## src/rtl/seg7_scan_if.sv

```systemverilog
// Connects a seven-segment scan driver to its pattern sources and to the display pins.
// The master side supplies per-digit patterns and controls; the slave side is the scan driver.
interface seg7_scan_if;
  logic [6:0] seg_in0;
  logic [6:0] seg_in1;
  logic [6:0] seg_in2;
  logic [6:0] seg_in3;
  logic [3:0] digit_en;
  logic [3:0] blink_mask;
  logic [6:0] seg_out;
  logic [3:0] an_out;
  logic       frame_tick;

  modport master (
    output seg_in0, seg_in1, seg_in2, seg_in3, digit_en, blink_mask,
    input  seg_out, an_out, frame_tick
  );

  modport slave (
    input  seg_in0, seg_in1, seg_in2, seg_in3, digit_en, blink_mask,
    output seg_out, an_out, frame_tick
  );
endinterface

```

## src/rtl/seg7_scan_driver.sv

```systemverilog
// Time-multiplexed 4-digit seven-segment driver. It snapshots all inputs once per frame,
// scans one digit per slot with an anode-off guard interval, and supports per-digit enable and blink.
module seg7_scan_driver #(
  parameter int REFRESH_DIV    = 50000,
  parameter int GUARD          = 500,
  parameter int BLINK_FRAMES   = 125,
  parameter bit SEG_ACTIVE_LOW = 1'b1
) (
  input  logic       clk,
  input  logic       rst,
  seg7_scan_if.slave bus
);

  localparam int P_W  = (REFRESH_DIV > 1) ? $clog2(REFRESH_DIV) : 1;
  localparam int BF_W = (BLINK_FRAMES > 1) ? $clog2(BLINK_FRAMES) : 1;

  localparam logic [P_W-1:0]  P_LAST  = P_W'(REFRESH_DIV - 1);
  localparam logic [P_W-1:0]  GUARD_V = P_W'(GUARD);
  localparam logic [BF_W-1:0] BF_LAST = BF_W'(BLINK_FRAMES - 1);
  localparam logic [6:0]      SEG_OFF = SEG_ACTIVE_LOW ? 7'h7F : 7'h00;
  localparam logic [3:0]      AN_OFF  = SEG_ACTIVE_LOW ? 4'hF : 4'h0;

  logic [P_W-1:0]  p_q, p_d;
  logic [1:0]      d_q, d_d;
  logic [BF_W-1:0] bf_q, bf_d;
  logic            ph_q, ph_d;

  logic [3:0][6:0] snap_seg_q, snap_seg_d;
  logic [3:0]      snap_en_q, snap_en_d;
  logic [3:0]      snap_blink_q, snap_blink_d;

  logic [6:0] seg_out_q, seg_out_d;
  logic [3:0] an_out_q, an_out_d;
  logic       frame_tick_q, frame_tick_d;

  logic       p_wrap;
  logic       load;
  logic       lit;
  logic [6:0] seg_on;
  logic [3:0] an_on;

  always_comb begin
    // NOTE: every signal gets a default first so no path through this block can infer a latch.
    p_wrap       = (p_q == P_LAST);
    load         = (p_q == '0) && (d_q == 2'd0);
    p_d          = p_wrap ? '0 : p_q + P_W'(1);
    d_d          = p_wrap ? d_q + 2'd1 : d_q;
    snap_seg_d   = snap_seg_q;
    snap_en_d    = snap_en_q;
    snap_blink_d = snap_blink_q;
    bf_d         = bf_q;
    ph_d         = ph_q;
    frame_tick_d = load;

    // All six inputs are captured together so a frame never mixes old and new patterns.
    if (load) begin
      snap_seg_d[0] = bus.seg_in0;
      snap_seg_d[1] = bus.seg_in1;
      snap_seg_d[2] = bus.seg_in2;
      snap_seg_d[3] = bus.seg_in3;
      snap_en_d     = bus.digit_en;
      snap_blink_d  = bus.blink_mask;
      if (bf_q == BF_LAST) begin
        bf_d = '0;
        ph_d = ~ph_q;
      end else begin
        bf_d = bf_q + BF_W'(1);
      end
    end

    // Outputs are derived from the post-edge state so they carry no extra latency.
    lit    = (p_d >= GUARD_V) && snap_en_d[d_d] && (ph_d || !snap_blink_d[d_d]);
    seg_on = lit ? snap_seg_d[d_d] : 7'h00;
    an_on  = lit ? (4'b0001 << d_d) : 4'h0;

    seg_out_d = SEG_ACTIVE_LOW ? ~seg_on : seg_on;
    an_out_d  = SEG_ACTIVE_LOW ? ~an_on : an_on;
  end

  always_ff @(posedge clk) begin
    // NOTE: sequential state uses non-blocking assignments so every flop samples pre-edge values.
    if (rst) begin
      p_q          <= '0;
      d_q          <= 2'd0;
      bf_q         <= '0;
      ph_q         <= 1'b1;
      // NOTE: the snapshot is a handful of flops, not a RAM, so resetting it costs nothing special.
      snap_seg_q   <= '0;
      snap_en_q    <= 4'h0;
      snap_blink_q <= 4'h0;
      seg_out_q    <= SEG_OFF;
      an_out_q     <= AN_OFF;
      frame_tick_q <= 1'b0;
    end else begin
      p_q          <= p_d;
      d_q          <= d_d;
      bf_q         <= bf_d;
      ph_q         <= ph_d;
      snap_seg_q   <= snap_seg_d;
      snap_en_q    <= snap_en_d;
      snap_blink_q <= snap_blink_d;
      seg_out_q    <= seg_out_d;
      an_out_q     <= an_out_d;
      frame_tick_q <= frame_tick_d;
    end
  end

  assign bus.seg_out    = seg_out_q;
  assign bus.an_out     = an_out_q;
  assign bus.frame_tick = frame_tick_q;

endmodule
```

## src/flat_wrapper.sv

```systemverilog
// flat-port wrapper written by rule: the top's interface ports become plain ports
module seg7_scan_driver_flat 
#(
  parameter int REFRESH_DIV    = 50000,
  parameter int GUARD          = 500,
  parameter int BLINK_FRAMES   = 125,
  parameter bit SEG_ACTIVE_LOW = 1'b1
)
  (clk, rst, bus_seg_in0, bus_seg_in1, bus_seg_in2, bus_seg_in3, bus_digit_en, bus_blink_mask, bus_seg_out, bus_an_out, bus_frame_tick);
  seg7_scan_if bus_i ();
  input  logic clk;
  input  logic rst;
  input wire logic [$bits(bus_i.seg_in0)-1:0] bus_seg_in0;
  input wire logic [$bits(bus_i.seg_in1)-1:0] bus_seg_in1;
  input wire logic [$bits(bus_i.seg_in2)-1:0] bus_seg_in2;
  input wire logic [$bits(bus_i.seg_in3)-1:0] bus_seg_in3;
  input wire logic [$bits(bus_i.digit_en)-1:0] bus_digit_en;
  input wire logic [$bits(bus_i.blink_mask)-1:0] bus_blink_mask;
  output wire logic [$bits(bus_i.seg_out)-1:0] bus_seg_out;
  output wire logic [$bits(bus_i.an_out)-1:0] bus_an_out;
  output wire logic [$bits(bus_i.frame_tick)-1:0] bus_frame_tick;
  assign bus_i.seg_in0 = bus_seg_in0;
  assign bus_i.seg_in1 = bus_seg_in1;
  assign bus_i.seg_in2 = bus_seg_in2;
  assign bus_i.seg_in3 = bus_seg_in3;
  assign bus_i.digit_en = bus_digit_en;
  assign bus_i.blink_mask = bus_blink_mask;
  assign bus_seg_out = bus_i.seg_out;
  assign bus_an_out = bus_i.an_out;
  assign bus_frame_tick = bus_i.frame_tick;
  seg7_scan_driver #(.REFRESH_DIV(REFRESH_DIV), .GUARD(GUARD), .BLINK_FRAMES(BLINK_FRAMES), .SEG_ACTIVE_LOW(SEG_ACTIVE_LOW)) u_core (.clk(clk), .rst(rst), .bus(bus_i));
endmodule
```

## config.mk

```make
export PLATFORM = ihp-sg13g2
export DESIGN_NAME = seg7_scan_driver_flat
export DESIGN_NICKNAME = d
export VERILOG_FILES = /design/src/rtl/seg7_scan_if.sv /design/src/rtl/seg7_scan_driver.sv /design/src/flat_wrapper.sv
export SDC_FILE = /design/constraint.sdc
export NUM_CORES = 1
export LEC_CHECK = 0
export ABC_AREA = 1
export ABC_CLOCK_PERIOD_IN_PS = 3850
export BUFFER_PORTS_ARGS = -buffer_cell sg13g2_buf_2
export CAP_MARGIN = 25
export CORE_ASPECT_RATIO = 0.9
export CORE_MARGIN = 24
export CORE_UTILIZATION = 62
export DETAILED_ROUTE_END_ITERATION = 7
export GPL_TIMING_DRIVEN = 0
export HOLD_SLACK_MARGIN = 0.12
export PLACE_DENSITY = 0.86
export SLEW_MARGIN = 25
export SYNTH_ARGS = -nofsm -noshare
export SYNTH_HDL_FRONTEND = slang
export SYNTH_SLANG_ARGS = --single-unit
```

## constraint.sdc

```tcl
create_clock -name clk -period 3.85 [get_ports clk]
set_input_delay 0.5775 -clock clk [delete_from_list [all_inputs] [get_ports clk]]
set_output_delay 0.5775 -clock clk [all_outputs]
set_load 0.01 [all_outputs]
```

==> results of run 1 <==
## logic make-up (layout without fill, tap and decap cells)
kind of cell,after synthesis,in the layout,synth area share
muxes,6,6,0.01630
DFF,74,74,0.5429
xor gates and xnor gates,6,6,0.01304
and+or+nand+nor,246,246,0.3125
AOI/OAI and AO/OA,44,44,0.06141
other,1,74,0.001087
buffers and inverters,50,139,0.05272
## metal layers
metal / part of all wire / vias to the layer above / track usage
Metal1: - / 1678 / -
Metal2: 0.53 / 1454 / 0.2097
Metal3: 0.43 / 108 / 0.1303
Metal4: 0.038 / 6 / 0.0007794
Metal5: 0.0020 / - / 0
## power groups by stage
stage	combinational [mW]	sequential (mW)	clock, mW
floorplan	0.113	1.09	0
global placement	0.150	1.09	0
detailed placement	0.165	1.10	0
CTS	0.167	1.09	0.528
global route	0.191	1.09	0.562
finish	0.170	1.09	0.522
## sequential cells by signal, indices dropped and copies added, names as in the netlist
register / count
u_core.bus.frame_tick: 1
u_core.snap_seg_q: 28
u_core.snap_en_q: 4
u_core.p_q: 16
u_core.snap_blink_q: 4
u_core.bus.seg_out: 7
u_core.ph_q: 1
u_core.bf_q: 7
u_core.d_q: 2
u_core.bus.an_out: 4
## through the flow
step                      setup slack, ps  utilization  power [mW]  hold slack, ps
after floorplan                      2368            -       1.206           270.9
after global placement               2092       0.7422       1.244           293.5
after detailed placement             1687       0.7549       1.261           300.2
after CTS                            1673       0.7961       1.781           310.2
after global routing                 1437       0.7961       1.840           338.3
final                                1648       0.7961       1.778           307.5
## worst max-delay path by stage
stage                         from               endpoint  cells after the start
floorplan            u_core.p_q[0]   u_core.bus.an_out[2]                     12
detailed placement  u_core.p_q[11]  u_core.bus.seg_out[3]                     15
global route        u_core.p_q[11]  u_core.bus.seg_out[3]                     15
CTS                 u_core.p_q[11]  u_core.bus.seg_out[3]                     15
global placement     u_core.p_q[0]  u_core.bus.seg_out[2]                     12
finish              u_core.p_q[11]  u_core.bus.seg_out[3]                     15
## layout make-up
cell class / count / area share
Buffer: 16 / 0.01926
Clock buffer: 17 / 0.04781
Clock inverter: 6 / 0.003984
Inverter: 34 / 0.02368
Multi-Input combinational cell: 302 / 0.3285
Sequential cell: 74 / 0.4422
Tie cell: 74 / 0.06552
Timing Repair Buffer: 66 / 0.06906
## cells in the mapped netlist
library cell      n
sg13g2_nor3_2     7
sg13g2_inv_1     29
sg13g2_nor4_1     3
sg13g2_inv_2      5
sg13g2_a21oi_1    9
sg13g2_nor2b_2    1
sg13g2_a21oi_2    1
sg13g2_nand3_1   22
sg13g2_buf_8      1
sg13g2_buf_2      6
sg13g2_nor2b_1    3
sg13g2_xor2_1     1
sg13g2_mux2_1     6
sg13g2_and2_1    16
sg13g2_nor3_1    17
sg13g2_buf_4      2
sg13g2_tiehi      1
sg13g2_o21ai_1   33
sg13g2_nand4_1    6
sg13g2_dfrbpq_1  74
sg13g2_nor2_1    85
sg13g2_nor2_2     4
sg13g2_nand2b_1  30
sg13g2_nand2_1   45
sg13g2_xnor2_1    5
sg13g2_a221oi_1   1
sg13g2_buf_1      7
sg13g2_nand2_2    7
==> out/summary.md, run 1 <==
Global-route congestion overflow total: 0. Together, buffers and inverters on the worst path number 6. The tools report the register area as 3625 µm².

The worst register-to-register path has a depth of 15. Derived from the worst setup path, the maximum achievable clock frequency is 454.0 MHz. The detailed-routed wire length on Metal4 is 505 µm. Setup repair after global routing left no endpoint under its margin. The critical-path maximum fanout is 8, and the pin count of the biggest net entering global routing is 17. From left edge to right edge, the die measures 157.4 µm. The clock drives 74 sinks. The tools report the clock network fraction of design power as 0.294. After clock tree synthesis, the repair step resized 0 gates.

Element type at the critical path start: a flip-flop. For the number of distinct library cells after synthesis, the log shows 28. The path category of the worst min-delay check is flip-flop to flip-flop. Period utilization: 0.5721.

The run gives 427 as the post-synthesis instance total. In this run the critical register-to-register path is launched from u_core.p_q[11]. After detailed placement, the total cell area comes to 7773 µm². The number of levels in the clock H-tree is 4, and the number of vias per cell is 5.511. The count of warnings emitted by yosys was 1; the endpoint required time on the critical path was 4060 ps. Across the routed clock network, the largest skew measured is 4.679 ps. The first TritonRoute pass finished after 5 iterations. The run gives 5709 µm as the Metal3 routed wirelength.

Total routing usage reported by global routing: 0.08318. After routing the design area is 8197 µm². TritonCTS built the clock tree.

Clock tree synthesis selected as its root buffer the cell sg13g2_buf_4. Number of max-cap violations: 0. The number of cells on the worst hold path works out to 1.

The floorplan has 25 rows. Leaving out fill and tap cells, the most frequent cells in the layout are sg13g2_nor2_1, sg13g2_dfrbpq_1, sg13g2_tiehi, sg13g2_buf_2, sg13g2_nand2_1. The number of global-route vias before repair was 3269. The area of the die was 23050 µm²; the reported net switching power was 0.3128 mW.

The run gives 2693 µm² as the multi-input logic area. The synthesized netlist occupies a cell area of 6677 µm². Summed over all instances, the cell type with the most area after synthesis is sg13g2_dfrbpq_1. The internal portion of the total power is 1.465 mW. The number of placed I/O pins is 50, and the total number of tap cells is 0. The tools report the starting density of the core as 0.6485.

The total placed cells including tap cells came out at 566. The run finished, with violations left. After detailed routing, the total wire length is 13280 µm. The tools report the share of total power in combinational logic as 0.096.

The fraction of power spent switching nets came out at 0.1759. For the global-route wire length before repair, the log shows 21240 µm. The tools report the capture endpoint of the worst hold path as u_core.p_q[0].

For this run, the number of standard cells in the final layout without fillers is 589. The signal on the critical path passes through inv_2, nand4_1, nor3_1, nand2_2, buf_1, buf_4, buf_1, buf_2, buf_1, o21ai_1, nand2_1, o21ai_1, nor2_1, a21oi_1, nand3_1. Type of the setup path with the least slack: flip-flop to flip-flop. The run gives 2410 ps as the data arrival at the endpoint of the critical path.

The count of nets left with antenna violations once routing finished came out at 0. The tools report the total of hold buffers inserted after clock tree synthesis as 0. The die is 146.5 µm tall. In this run, the number of DRC markers left after iteration 0 of detailed routing was 256.

Dividing the detail-routed wire length by the instance count gives 22.55 µm. Startpoint of the tightest hold check path: u_core.p_q[0]. For the area of the core region, the log shows 10300 µm². The total vias in the final route was 3246; the hold violation total from the final report was 0.

The power share of the sequential group was 0.611; the power density over cell area was 216.9 nW/µm². The most common cell after layout, fill and taps aside was sg13g2_nor2_1. Slowest cell on the critical path: sg13g2_dfrbpq_1. Setup slack on the worst reg-to-reg path comes out at 1650 ps. The number of port buffers was 48; the count of buffers added by post-CTS timing repair for setup was 0. The flip-flop and latch count after synthesis came out at 74. The final weighted congestion in routability-driven placement came out at 0.4790.

The synthesized area divided by synthesized cell count was 15.64 µm²; the max-slew headroom at the worst pin was 0.8794. The later pin in the worst-skew pair is clocked with a latency of 340 ps. From synthesis to final layout, the design area changed by 22.77%. Summed over all cells, the static leakage comes to 175.2 nW. The fraction of synthesized cell area taken by the top area cell type works out to 0.5429.

Once detailed placement completed, the half-perimeter wirelength came to 10670 µm. Counting along the longest clock path gives a buffer depth of 2. VDD sags by at most 2169 µV. The run gives 0 as the final number of max-transition violations. The worst register-to-register path ends at u_core.bus.seg_out[3]. Clock-pin slew was measured on the worst setup and hold paths at 30 ps. The detailed router put a total of 7036 µm of wire on Metal2.

The worst-margin pin slew works out to 302.4 ps. Among cell families on the critical path, the largest total delay comes from buffers and inverters. The number of fill cells in the layout is 441. Share of layout cells above drive strength 1: 0.1681. By instance count, the cell type seen most on the critical path is sg13g2_buf_1. The max-fanout violation count came out at 1. After routing, the total negative slack on setup checks comes to 0 ps. Buffers inserted during clock tree synthesis total 17. For this run, design rule violations remaining after detail routing come to 0. Number of antenna violations at the first check in global routing: 0. The final count of negative-setup-slack endpoints is 0, and the largest stage delay on the critical path is 220 ps. In the final design database the tool counted 623 nets. The sequential fraction of the synthesis area came out at 0.5429. The worst path in the final design needs a cycle of 2202 ps, including I/O delays and setup. By area the synthesized netlist is led by sg13g2_dfrbpq_1, sg13g2_nor2_1, sg13g2_nand2_1. The checks that failed: max-fanout violations. The tools report the endpoint type of the worst setup path as a flip-flop. Number of antenna repair diodes: 0.
Note: power is estimated with default switching activity, not from simulation.
==> run 2, diff against run 1 <==
--- a/config.mk
+++ b/config.mk
@@ -6,16 +6,16 @@
 export NUM_CORES = 1
 export LEC_CHECK = 0
 export ABC_AREA = 1
-export ABC_CLOCK_PERIOD_IN_PS = 3850
+export ABC_CLOCK_PERIOD_IN_PS = 2100
 export BUFFER_PORTS_ARGS = -buffer_cell sg13g2_buf_2
 export CAP_MARGIN = 25
 export CORE_ASPECT_RATIO = 0.9
 export CORE_MARGIN = 24
-export CORE_UTILIZATION = 62
+export CORE_UTILIZATION = 58
 export DETAILED_ROUTE_END_ITERATION = 7
 export GPL_TIMING_DRIVEN = 0
 export HOLD_SLACK_MARGIN = 0.12
-export PLACE_DENSITY = 0.86
+export PLACE_DENSITY = 0.81
 export SLEW_MARGIN = 25
 export SYNTH_ARGS = -nofsm -noshare
 export SYNTH_HDL_FRONTEND = slang
==> constraint.sdc (replaced) <==
create_clock -name clk -period 2.1 [get_ports clk]
set_input_delay 0.315 -clock clk [delete_from_list [all_inputs] [get_ports clk]]
set_output_delay 0.315 -clock clk [all_outputs]
set_load 0.01 [all_outputs]
==> run 2 against run 1 <==
  * The run still ends with max-fanout violations unresolved
  * Flip-flop and latch count is the same
  * Worst setup slack lost 1500 ps
  * Via count shrank 0.83%
  * Clock-buffer cell count is the same
==> out/summary.md, run 2 (same netlist as run 1, synthesis figures left out) <==
The share of layout cells above drive strength 1 was 0.1857 (was 0.1681). For the leakage power of the design, the log shows 218.4 nW (was 175.2 nW). The setup TNS after final layout came out at 0 ps (unchanged). The fraction of power spent switching nets was 0.1789 (was 0.1759); the top achievable clock speed was 509.5 MHz (was 454.0 MHz). The tools report the max-slew headroom at the worst pin as 0.9163 (was 0.8794). The floorplan die width is 161.1 µm (was 157.4 µm), and the number of levels in the clock H-tree is 4 (unchanged).

The logs give 0 (unchanged) for the number of antenna violations at the first check in global routing and 4 (was 5) for the iteration count of the initial detailed-routing pass. The sum of buffers and inverters on the critical path works out to 5 (was 6). The tools report the maximum clock insertion buffer count as 2 (unchanged). The number of antenna repair diodes was 0 (unchanged); the clock transition at the registers of the reported paths was 30 ps (about the same). Detailed-route wire length per cell: 22.48 µm (was 22.55 µm). The wire length after detailed routing is 13560 µm (was 13280 µm). The family with the most delay on the worst path was simple AND/OR/NAND/NOR gates (was buffers and inverters). The power density over cell area is 393.2 nW/µm² (was 216.9 nW/µm²). The path category of the worst min-delay check is input port to flip-flop (was flip-flop to flip-flop).

For the share of total power in combinational logic, the log shows 0.097 (was 0.096). The hold violation total from the final report is 0 (unchanged). The root cell of the clock tree is sg13g2_buf_4 (unchanged).

Largest registers: u_core.snap_seg_q: 28 flops, u_core.p_q: 16 flops (unchanged). The global-route congestion overflow total came out at 0 (unchanged). The total vias in the final route is 3219 (was 3246).

The most common cell after layout, fill and taps aside was sg13g2_nor2_1 (unchanged). The DRC violation count after routing is 0 (unchanged), and the number of vias per cell is 5.338 (was 5.511). The run gives 504 (was 441) as the number of fill cells in the layout.

The run gives 17 (unchanged) as the number of buffers inserted during clock tree synthesis. Violations in the final reports: max-fanout violations (unchanged). The number of cell rows came out at 26 (was 25).

The largest stage delay on the critical path came out at 200 ps (was 220 ps). Largest register by flop count: u_core.snap_seg_q (unchanged). The flip-flop count of the largest register, all copies and words added was 28 (unchanged); the shortest period the worst path allows was 1963 ps (was 2202 ps). The tools report the reported net switching power as 0.5866 mW (was 0.3128 mW). The detailed placer's ending HPWL is 10750 µm (was 10670 µm), and the number of nets still failing antenna checks after routing is 0 (unchanged). Slowest cell on the critical path: sg13g2_dfrbpq_1 (unchanged). The signed area change from the synthesized netlist to the final layout is 24.89% (was 22.77%), and the post-route cell area is 8339 µm² (was 8197 µm²). The number of DRC markers after the initial detailed-route iteration is 209 (was 256), and the critical-path maximum fanout is 8 (unchanged). The number of port buffers was 48 (unchanged); the endpoint required time on the critical path was 2310 ps (was 4060 ps). The tools report the clock network fraction of design power as 0.296 (was 0.294). TritonCTS built the clock tree. Core occupancy in the finished layout: 0.7522 (was 0.7961).

The maximum vdd ir drop is 13430 µV (was 2169 µV). For the pin count of the biggest net entering global routing, the log shows 17 (unchanged). List of cells traversed by the critical path: inv_1, nand4_1, buf_1, nor3_2, nand2_2, nand2_2, nor2_2, inv_1, nor2_1, nor2_1, nand3_1, a21oi_2, buf_8, buf_2, nand3_1 (was inv_2, nand4_1, nor3_1, nand2_2, buf_1, buf_4, buf_1, buf_2, buf_1, o21ai_1, nand2_1, o21ai_1, nor2_1, a21oi_1, nand3_1). Area of the core region: 11090 µm² (was 10300 µm²). The tools report the number of max-cap violations as 0 (unchanged).

The max-fanout violation count came out at 1 (unchanged). The logs give 2.692 mW (was 1.465 mW) for the internal portion of total power and 637 (was 623) for the number of nets in the layout. The run gives 0.6023 (was 0.6485) as the starting density of the core. The area of the die is 24130 µm² (was 23050 µm²).

The total number of tap cells is 0 (unchanged). The element type at the critical path start is a flip-flop (unchanged). The source-to-sink clock delay at the later pin of the worst-skew pair is 340 ps (about the same).

The type of the setup path with the least slack was flip-flop to flip-flop (unchanged). Endpoint type of the worst setup path: a flip-flop (unchanged). For the number of placed I/O pins, the log shows 50 (unchanged).

Top library cells by usage in the layout, fill and taps aside: sg13g2_nor2_1, sg13g2_tiehi, sg13g2_dfrbpq_1, sg13g2_buf_2, sg13g2_nand2_1 (was sg13g2_nor2_1, sg13g2_dfrbpq_1, sg13g2_tiehi, sg13g2_buf_2, sg13g2_nand2_1). The total of hold buffers inserted after clock tree synthesis was 0 (unchanged); the placed standard-cell area was 7773 µm² (unchanged). Period utilization: 0.9347 (was 0.5721).

For the final count of negative-setup-slack endpoints, the log shows 0 (unchanged). The data arrival at the endpoint of the critical path is 2170 ps (was 2410 ps). The logs give 3335 (was 3269) for the number of global-route vias before repair and 0.08169 (was 0.08318) for the total routing usage reported by global routing. Global-route wire length before repair: 21800 µm (was 21240 µm). The run finished, with violations left. The final weighted congestion in routability-driven placement came out at 0.5056 (was 0.4790).

Power share of the sequential group: 0.607 (was 0.611). Number of clock sinks: 74 (unchanged). Vertical extent of the die: 149.8 µm (was 146.5 µm). For the maximum clock skew at final layout, the log shows 5.279 ps (was 4.679 ps).

Worst-margin pin slew: 209.8 ps (was 302.4 ps). The final number of max-transition violations came out at 0 (unchanged).
## run 2: worst paths after layout
path / start / slack (ps) / to / depth (start not counted)
hold / removal: bus_seg_in1[5] / 210 / u_core.snap_seg_q[12] / 3
setup / recovery: u_core.p_q[4] / 140 / u_core.bus.an_out[2] / 15
setup reg to reg: u_core.p_q[4] / 140 / u_core.bus.an_out[2] / 15
hold reg to reg: u_core.p_q[0] / 300 / u_core.p_q[0] / 1
## run 2: final cells by class
class                   instances  area [µm²]  share of cell area
flip-flops and latches         74        3627              0.4349
multi-input cells             302        2700              0.3238
inverters                      34       194.1             0.02328
clock inverters                 6       32.66            0.003916
plain buffers                  16       157.9             0.01893
tie cells                      74       537.1             0.06440
clock buffers                  17       391.9             0.04700
repair buffers                 80       698.5             0.08377
## run 2: power groups by stage
stage	logic, mW	registers, mW	clock network, mW
2_1_floorplan	0.207	2.00	0
3_3_place_gp	0.277	2.01	0
3_5_place_dp	0.304	2.01	0
4_1_cts	0.307	1.99	0.980
5_1_grt	0.359	2.00	1.04
6_report	0.318	1.99	0.971
## run 2: routing by layer
layer | global-route usage | vias up | routed length (µm)
Metal3 | 0.1249 | 83 | 5965
Metal5 | 0 | - | 0
Metal2 | 0.2100 | 1427 | 7055
Metal1 | - | 1709 | -
Metal4 | 0.003071 | 0 | 534
## run 2: tightest hold or removal path, delay by kind of cell
| family | cells | cell delay, ps |
|---|---|---|
| AO/OA/AOI/OAI | 1 | 110 |
| buffers and inverters | 1 | 60 |
| AND/OR/NAND/NOR | 1 | 30 |
## run 2: repair_timing
action,4_1_cts,5_1_grt
gates resized for setup,2,10
endpoints found under the hold margin,0,0
setup endpoints to repair,11,12
setup buffers,1,13
pin swaps,1,7
## run 2: stage by stage
step	std cells	setup slack [ps]	total power, mW	hold slack [ps]
finish	603	137.2	3.279	213.9
global route	603	-11.86	3.392	201.3
CTS	590	19.10	3.278	201.6
detailed placement	566	-124.7	2.313	297.1
global placement	548	325.0	2.283	294.8
floorplan	500	618.1	2.211	270.9
==> run 3, diff against run 2 <==
--- a/config.mk
+++ b/config.mk
@@ -11,11 +11,11 @@
 export CAP_MARGIN = 25
 export CORE_ASPECT_RATIO = 0.9
 export CORE_MARGIN = 24
-export CORE_UTILIZATION = 58
+export CORE_UTILIZATION = 37
 export DETAILED_ROUTE_END_ITERATION = 7
 export GPL_TIMING_DRIVEN = 0
 export HOLD_SLACK_MARGIN = 0.12
-export PLACE_DENSITY = 0.81
+export PLACE_DENSITY = 0.55
 export SLEW_MARGIN = 25
 export SYNTH_ARGS = -nofsm -noshare
 export SYNTH_HDL_FRONTEND = slang
==> run 3 against run 2 <==
  * The run still ends with max-fanout violations unresolved
  * Clock power rose by 68%
  * Clock-buffer cell count did not move
  * Wire length rose by 1.9%
  * Cell count fell by 0.33%
  * Die area rose by 38%
  * Register-to-register slack improved by 70 ps
  * Sequential power barely moved
==> out/summary.md, run 3 (same netlist as run 1, synthesis figures left out) <==
The maximum vdd ir drop is 6492 µV (was 13430 µV), and the final weighted congestion in routability-driven placement is 0.4836 (was 0.5056). TritonCTS built the clock tree. The power density over cell area was 452.7 nW/µm² (was 393.2 nW/µm²). The number of vias per cell is 5.128 (was 5.338), and the number of nets in the layout is 635 (was 637). The number of global-route vias before repair is 3249 (was 3335). Setup repair after global routing could not meet its margin everywhere. The source-to-sink clock delay at the later pin of the worst-skew pair came out at 290 ps (was 340 ps). The hold violation total from the final report is 0 (unchanged). The number of buffers inserted during clock tree synthesis came out at 17 (unchanged). The total number of tap cells was 0 (unchanged). The largest register by flop count is u_core.snap_seg_q (unchanged). The detailed-route wire length per cell is 22.99 µm (was 22.48 µm). The number of max-cap violations is 0 (unchanged).

The critical-path maximum fanout was 8 (unchanged); the max-slew headroom at the worst pin was 0.9026 (was 0.9163). For the final count of negative-setup-slack endpoints, the log shows 0 (unchanged). The number of antenna repair diodes came out at 0 (unchanged).

The clock transition at the registers of the reported paths works out to 30 ps (about the same). The signed area change from the synthesized netlist to the final layout works out to 30.49% (was 24.89%). The detailed placer's ending HPWL is 10970 µm (was 10750 µm), and the number of antenna violations at the first check in global routing is 0 (unchanged).

The logs give 21690 µm (was 21800 µm) for the global-route wire length before repair and 2060 ps (was 2170 ps) for the data arrival at the endpoint of the critical path. The total vias in the final route came out at 3082 (was 3219). Top library cells by usage in the layout, fill and taps aside: sg13g2_nor2_1, sg13g2_dfrbpq_1, sg13g2_tiehi, sg13g2_buf_2, sg13g2_nand2_1 (was sg13g2_nor2_1, sg13g2_tiehi, sg13g2_dfrbpq_1, sg13g2_buf_2, sg13g2_nand2_1).

The area of the core region came out at 17660 µm² (was 11090 µm²). The area of the die came out at 33260 µm² (was 24130 µm²). The number of port buffers was 48 (unchanged). Wire length after detailed routing: 13820 µm (was 13560 µm). The most common cell after layout, fill and taps aside was sg13g2_nor2_1 (unchanged). The number of DRC markers after the initial detailed-route iteration is 132 (was 209), and the total of hold buffers inserted after clock tree synthesis is 0 (unchanged). The post-route worst hold slack was 259.6 ps (was 213.9 ps); the maximum clock skew at final layout was 4.331 ps (was 5.279 ps). The shortest period the worst path allows is 1896 ps (was 1963 ps), and the pin count of the biggest net entering global routing is 17 (unchanged). Largest registers: u_core.snap_seg_q: 28 flops, u_core.p_q: 16 flops (unchanged). For the number of levels in the clock H-tree, the log shows 4 (unchanged).

The flow ran to the end, but the final reports show violations. Violations in the final reports: max-fanout violations (unchanged). The logs give 0 (unchanged) for the final number of max-transition violations and 0 (unchanged) for the DRC violation count after routing. Path category of the worst min-delay check: input port to flip-flop (unchanged).

The flip-flop count of the largest register, all copies and words added works out to 28 (unchanged). Endpoint required time on the critical path: 2260 ps (was 2310 ps). The tools report the leakage power of the design as 603.3 nW (was 218.4 nW).

The root cell of the clock tree is sg13g2_buf_8 (was sg13g2_buf_4). Floorplan die width: 189.6 µm (was 161.1 µm). Period utilization: 0.9029 (was 0.9347).

The maximum clock insertion buffer count was 2 (unchanged). The tools report the element type at the critical path start as a flip-flop (unchanged). The share of layout cells above drive strength 1 works out to 0.1930 (was 0.1857). The tools report the number of clock sinks as 74 (unchanged). The total routing usage reported by global routing is 0.05844 (was 0.08169).

Endpoint type of the worst setup path: a flip-flop (unchanged). The vertical extent of the die was 175.4 µm (was 149.8 µm); the starting density of the core was 0.3780 (was 0.6023). Setup TNS after final layout: 0 ps (unchanged). The worst-margin pin slew is 244.1 ps (was 209.8 ps), and the iteration count of the initial detailed-routing pass is 4 (unchanged). The max-fanout violation count was 1 (unchanged); the number of placed I/O pins was 50 (unchanged). The number of cell rows is 33 (was 26). The type of the setup path with the least slack is flip-flop to flip-flop (unchanged).

The global-route congestion overflow total was 0 (unchanged). The tools report the number of nets still failing antenna checks after routing as 0 (unchanged). For the top achievable clock speed, the log shows 527.4 MHz (was 509.5 MHz).
run 3: metrics by stage:
stage | instances | total power, mW | utilization | setup slack [ps] | cell area (µm²)
after floorplan | 500 | 2.211 | - | 618.1 | 7207
after global placement | 548 | 2.296 | 0.4327 | 274.1 | 7642
after detailed placement | 566 | 2.316 | 0.4401 | -179.1 | 7773
after CTS | 591 | 3.960 | 0.4855 | 17.64 | 8575
after global routing | 601 | 4.077 | 0.4933 | -13.91 | 8713
final | 601 | 3.944 | 0.4933 | 203.9 | 8713
run 3: path summary, 6_finish.rpt:
path	start	to	slack, ps	depth (start not counted)
worst min register to register	u_core.p_q[0]	u_core.p_q[0]	300	1
worst max register to register	u_core.p_q[13]	u_core.bus.seg_out[3]	200	15
worst min-delay path	bus_seg_in1[4]	u_core.snap_seg_q[11]	260	3
worst max-delay path	u_core.p_q[13]	u_core.bus.seg_out[3]	200	15
run 3: what timing repair did:
| item | in CTS | in global routing |
|---|---|---|
| hold endpoints to repair | 0 | 0 |
| setup endpoints to repair | 11 | 11 |
| pin swaps | 2 | 13 |
| gates resized for setup | 3 | 15 |
| setup buffers | 2 | 10 |
run 3: worst max-delay path, cell delays in order (launching register included):
cell and delay, ps:
sg13g2_dfrbpq_1 220, sg13g2_nor2_2 80, sg13g2_nand4_1 160, sg13g2_nor3_2 140, sg13g2_nand2_2 90, sg13g2_buf_4 110, sg13g2_buf_4 80, sg13g2_buf_4 100
sg13g2_o21ai_1 130, sg13g2_nor2_1 70, sg13g2_nor2_2 70, sg13g2_nand3_1 100, sg13g2_a21oi_2 100, sg13g2_buf_8 100, sg13g2_buf_4 110, sg13g2_nand3_1 90
run 3: layout make-up:
type                    instances  area [µm²]
tie cells                      74       537.1
clock inverters                 6       32.66
plain buffers                  16       157.9
clock buffers                  17       749.3
fillers                      1059        8950
multi-input cells             302        2718
flip-flops and latches         74        3625
inverters                      34       196.0
repair buffers                 78       696.7
run 3: routing by layer:
layer / vias to the layer above / global-route usage / wire [µm]
Metal1: 1703 / - / -
Metal2: 1334 / 0.1438 / 7339
Metal3: 43 / 0.09524 / 6262
Metal4: 2 / 0 / 206
Metal5: - / 0 / 11
run 3: where the power goes:
group	switching, mW	internal [mW]	total [mW]
registers	0.0155	1.98	1.99
clock network	0.479	1.15	1.63
logic	0.184	0.140	0.324
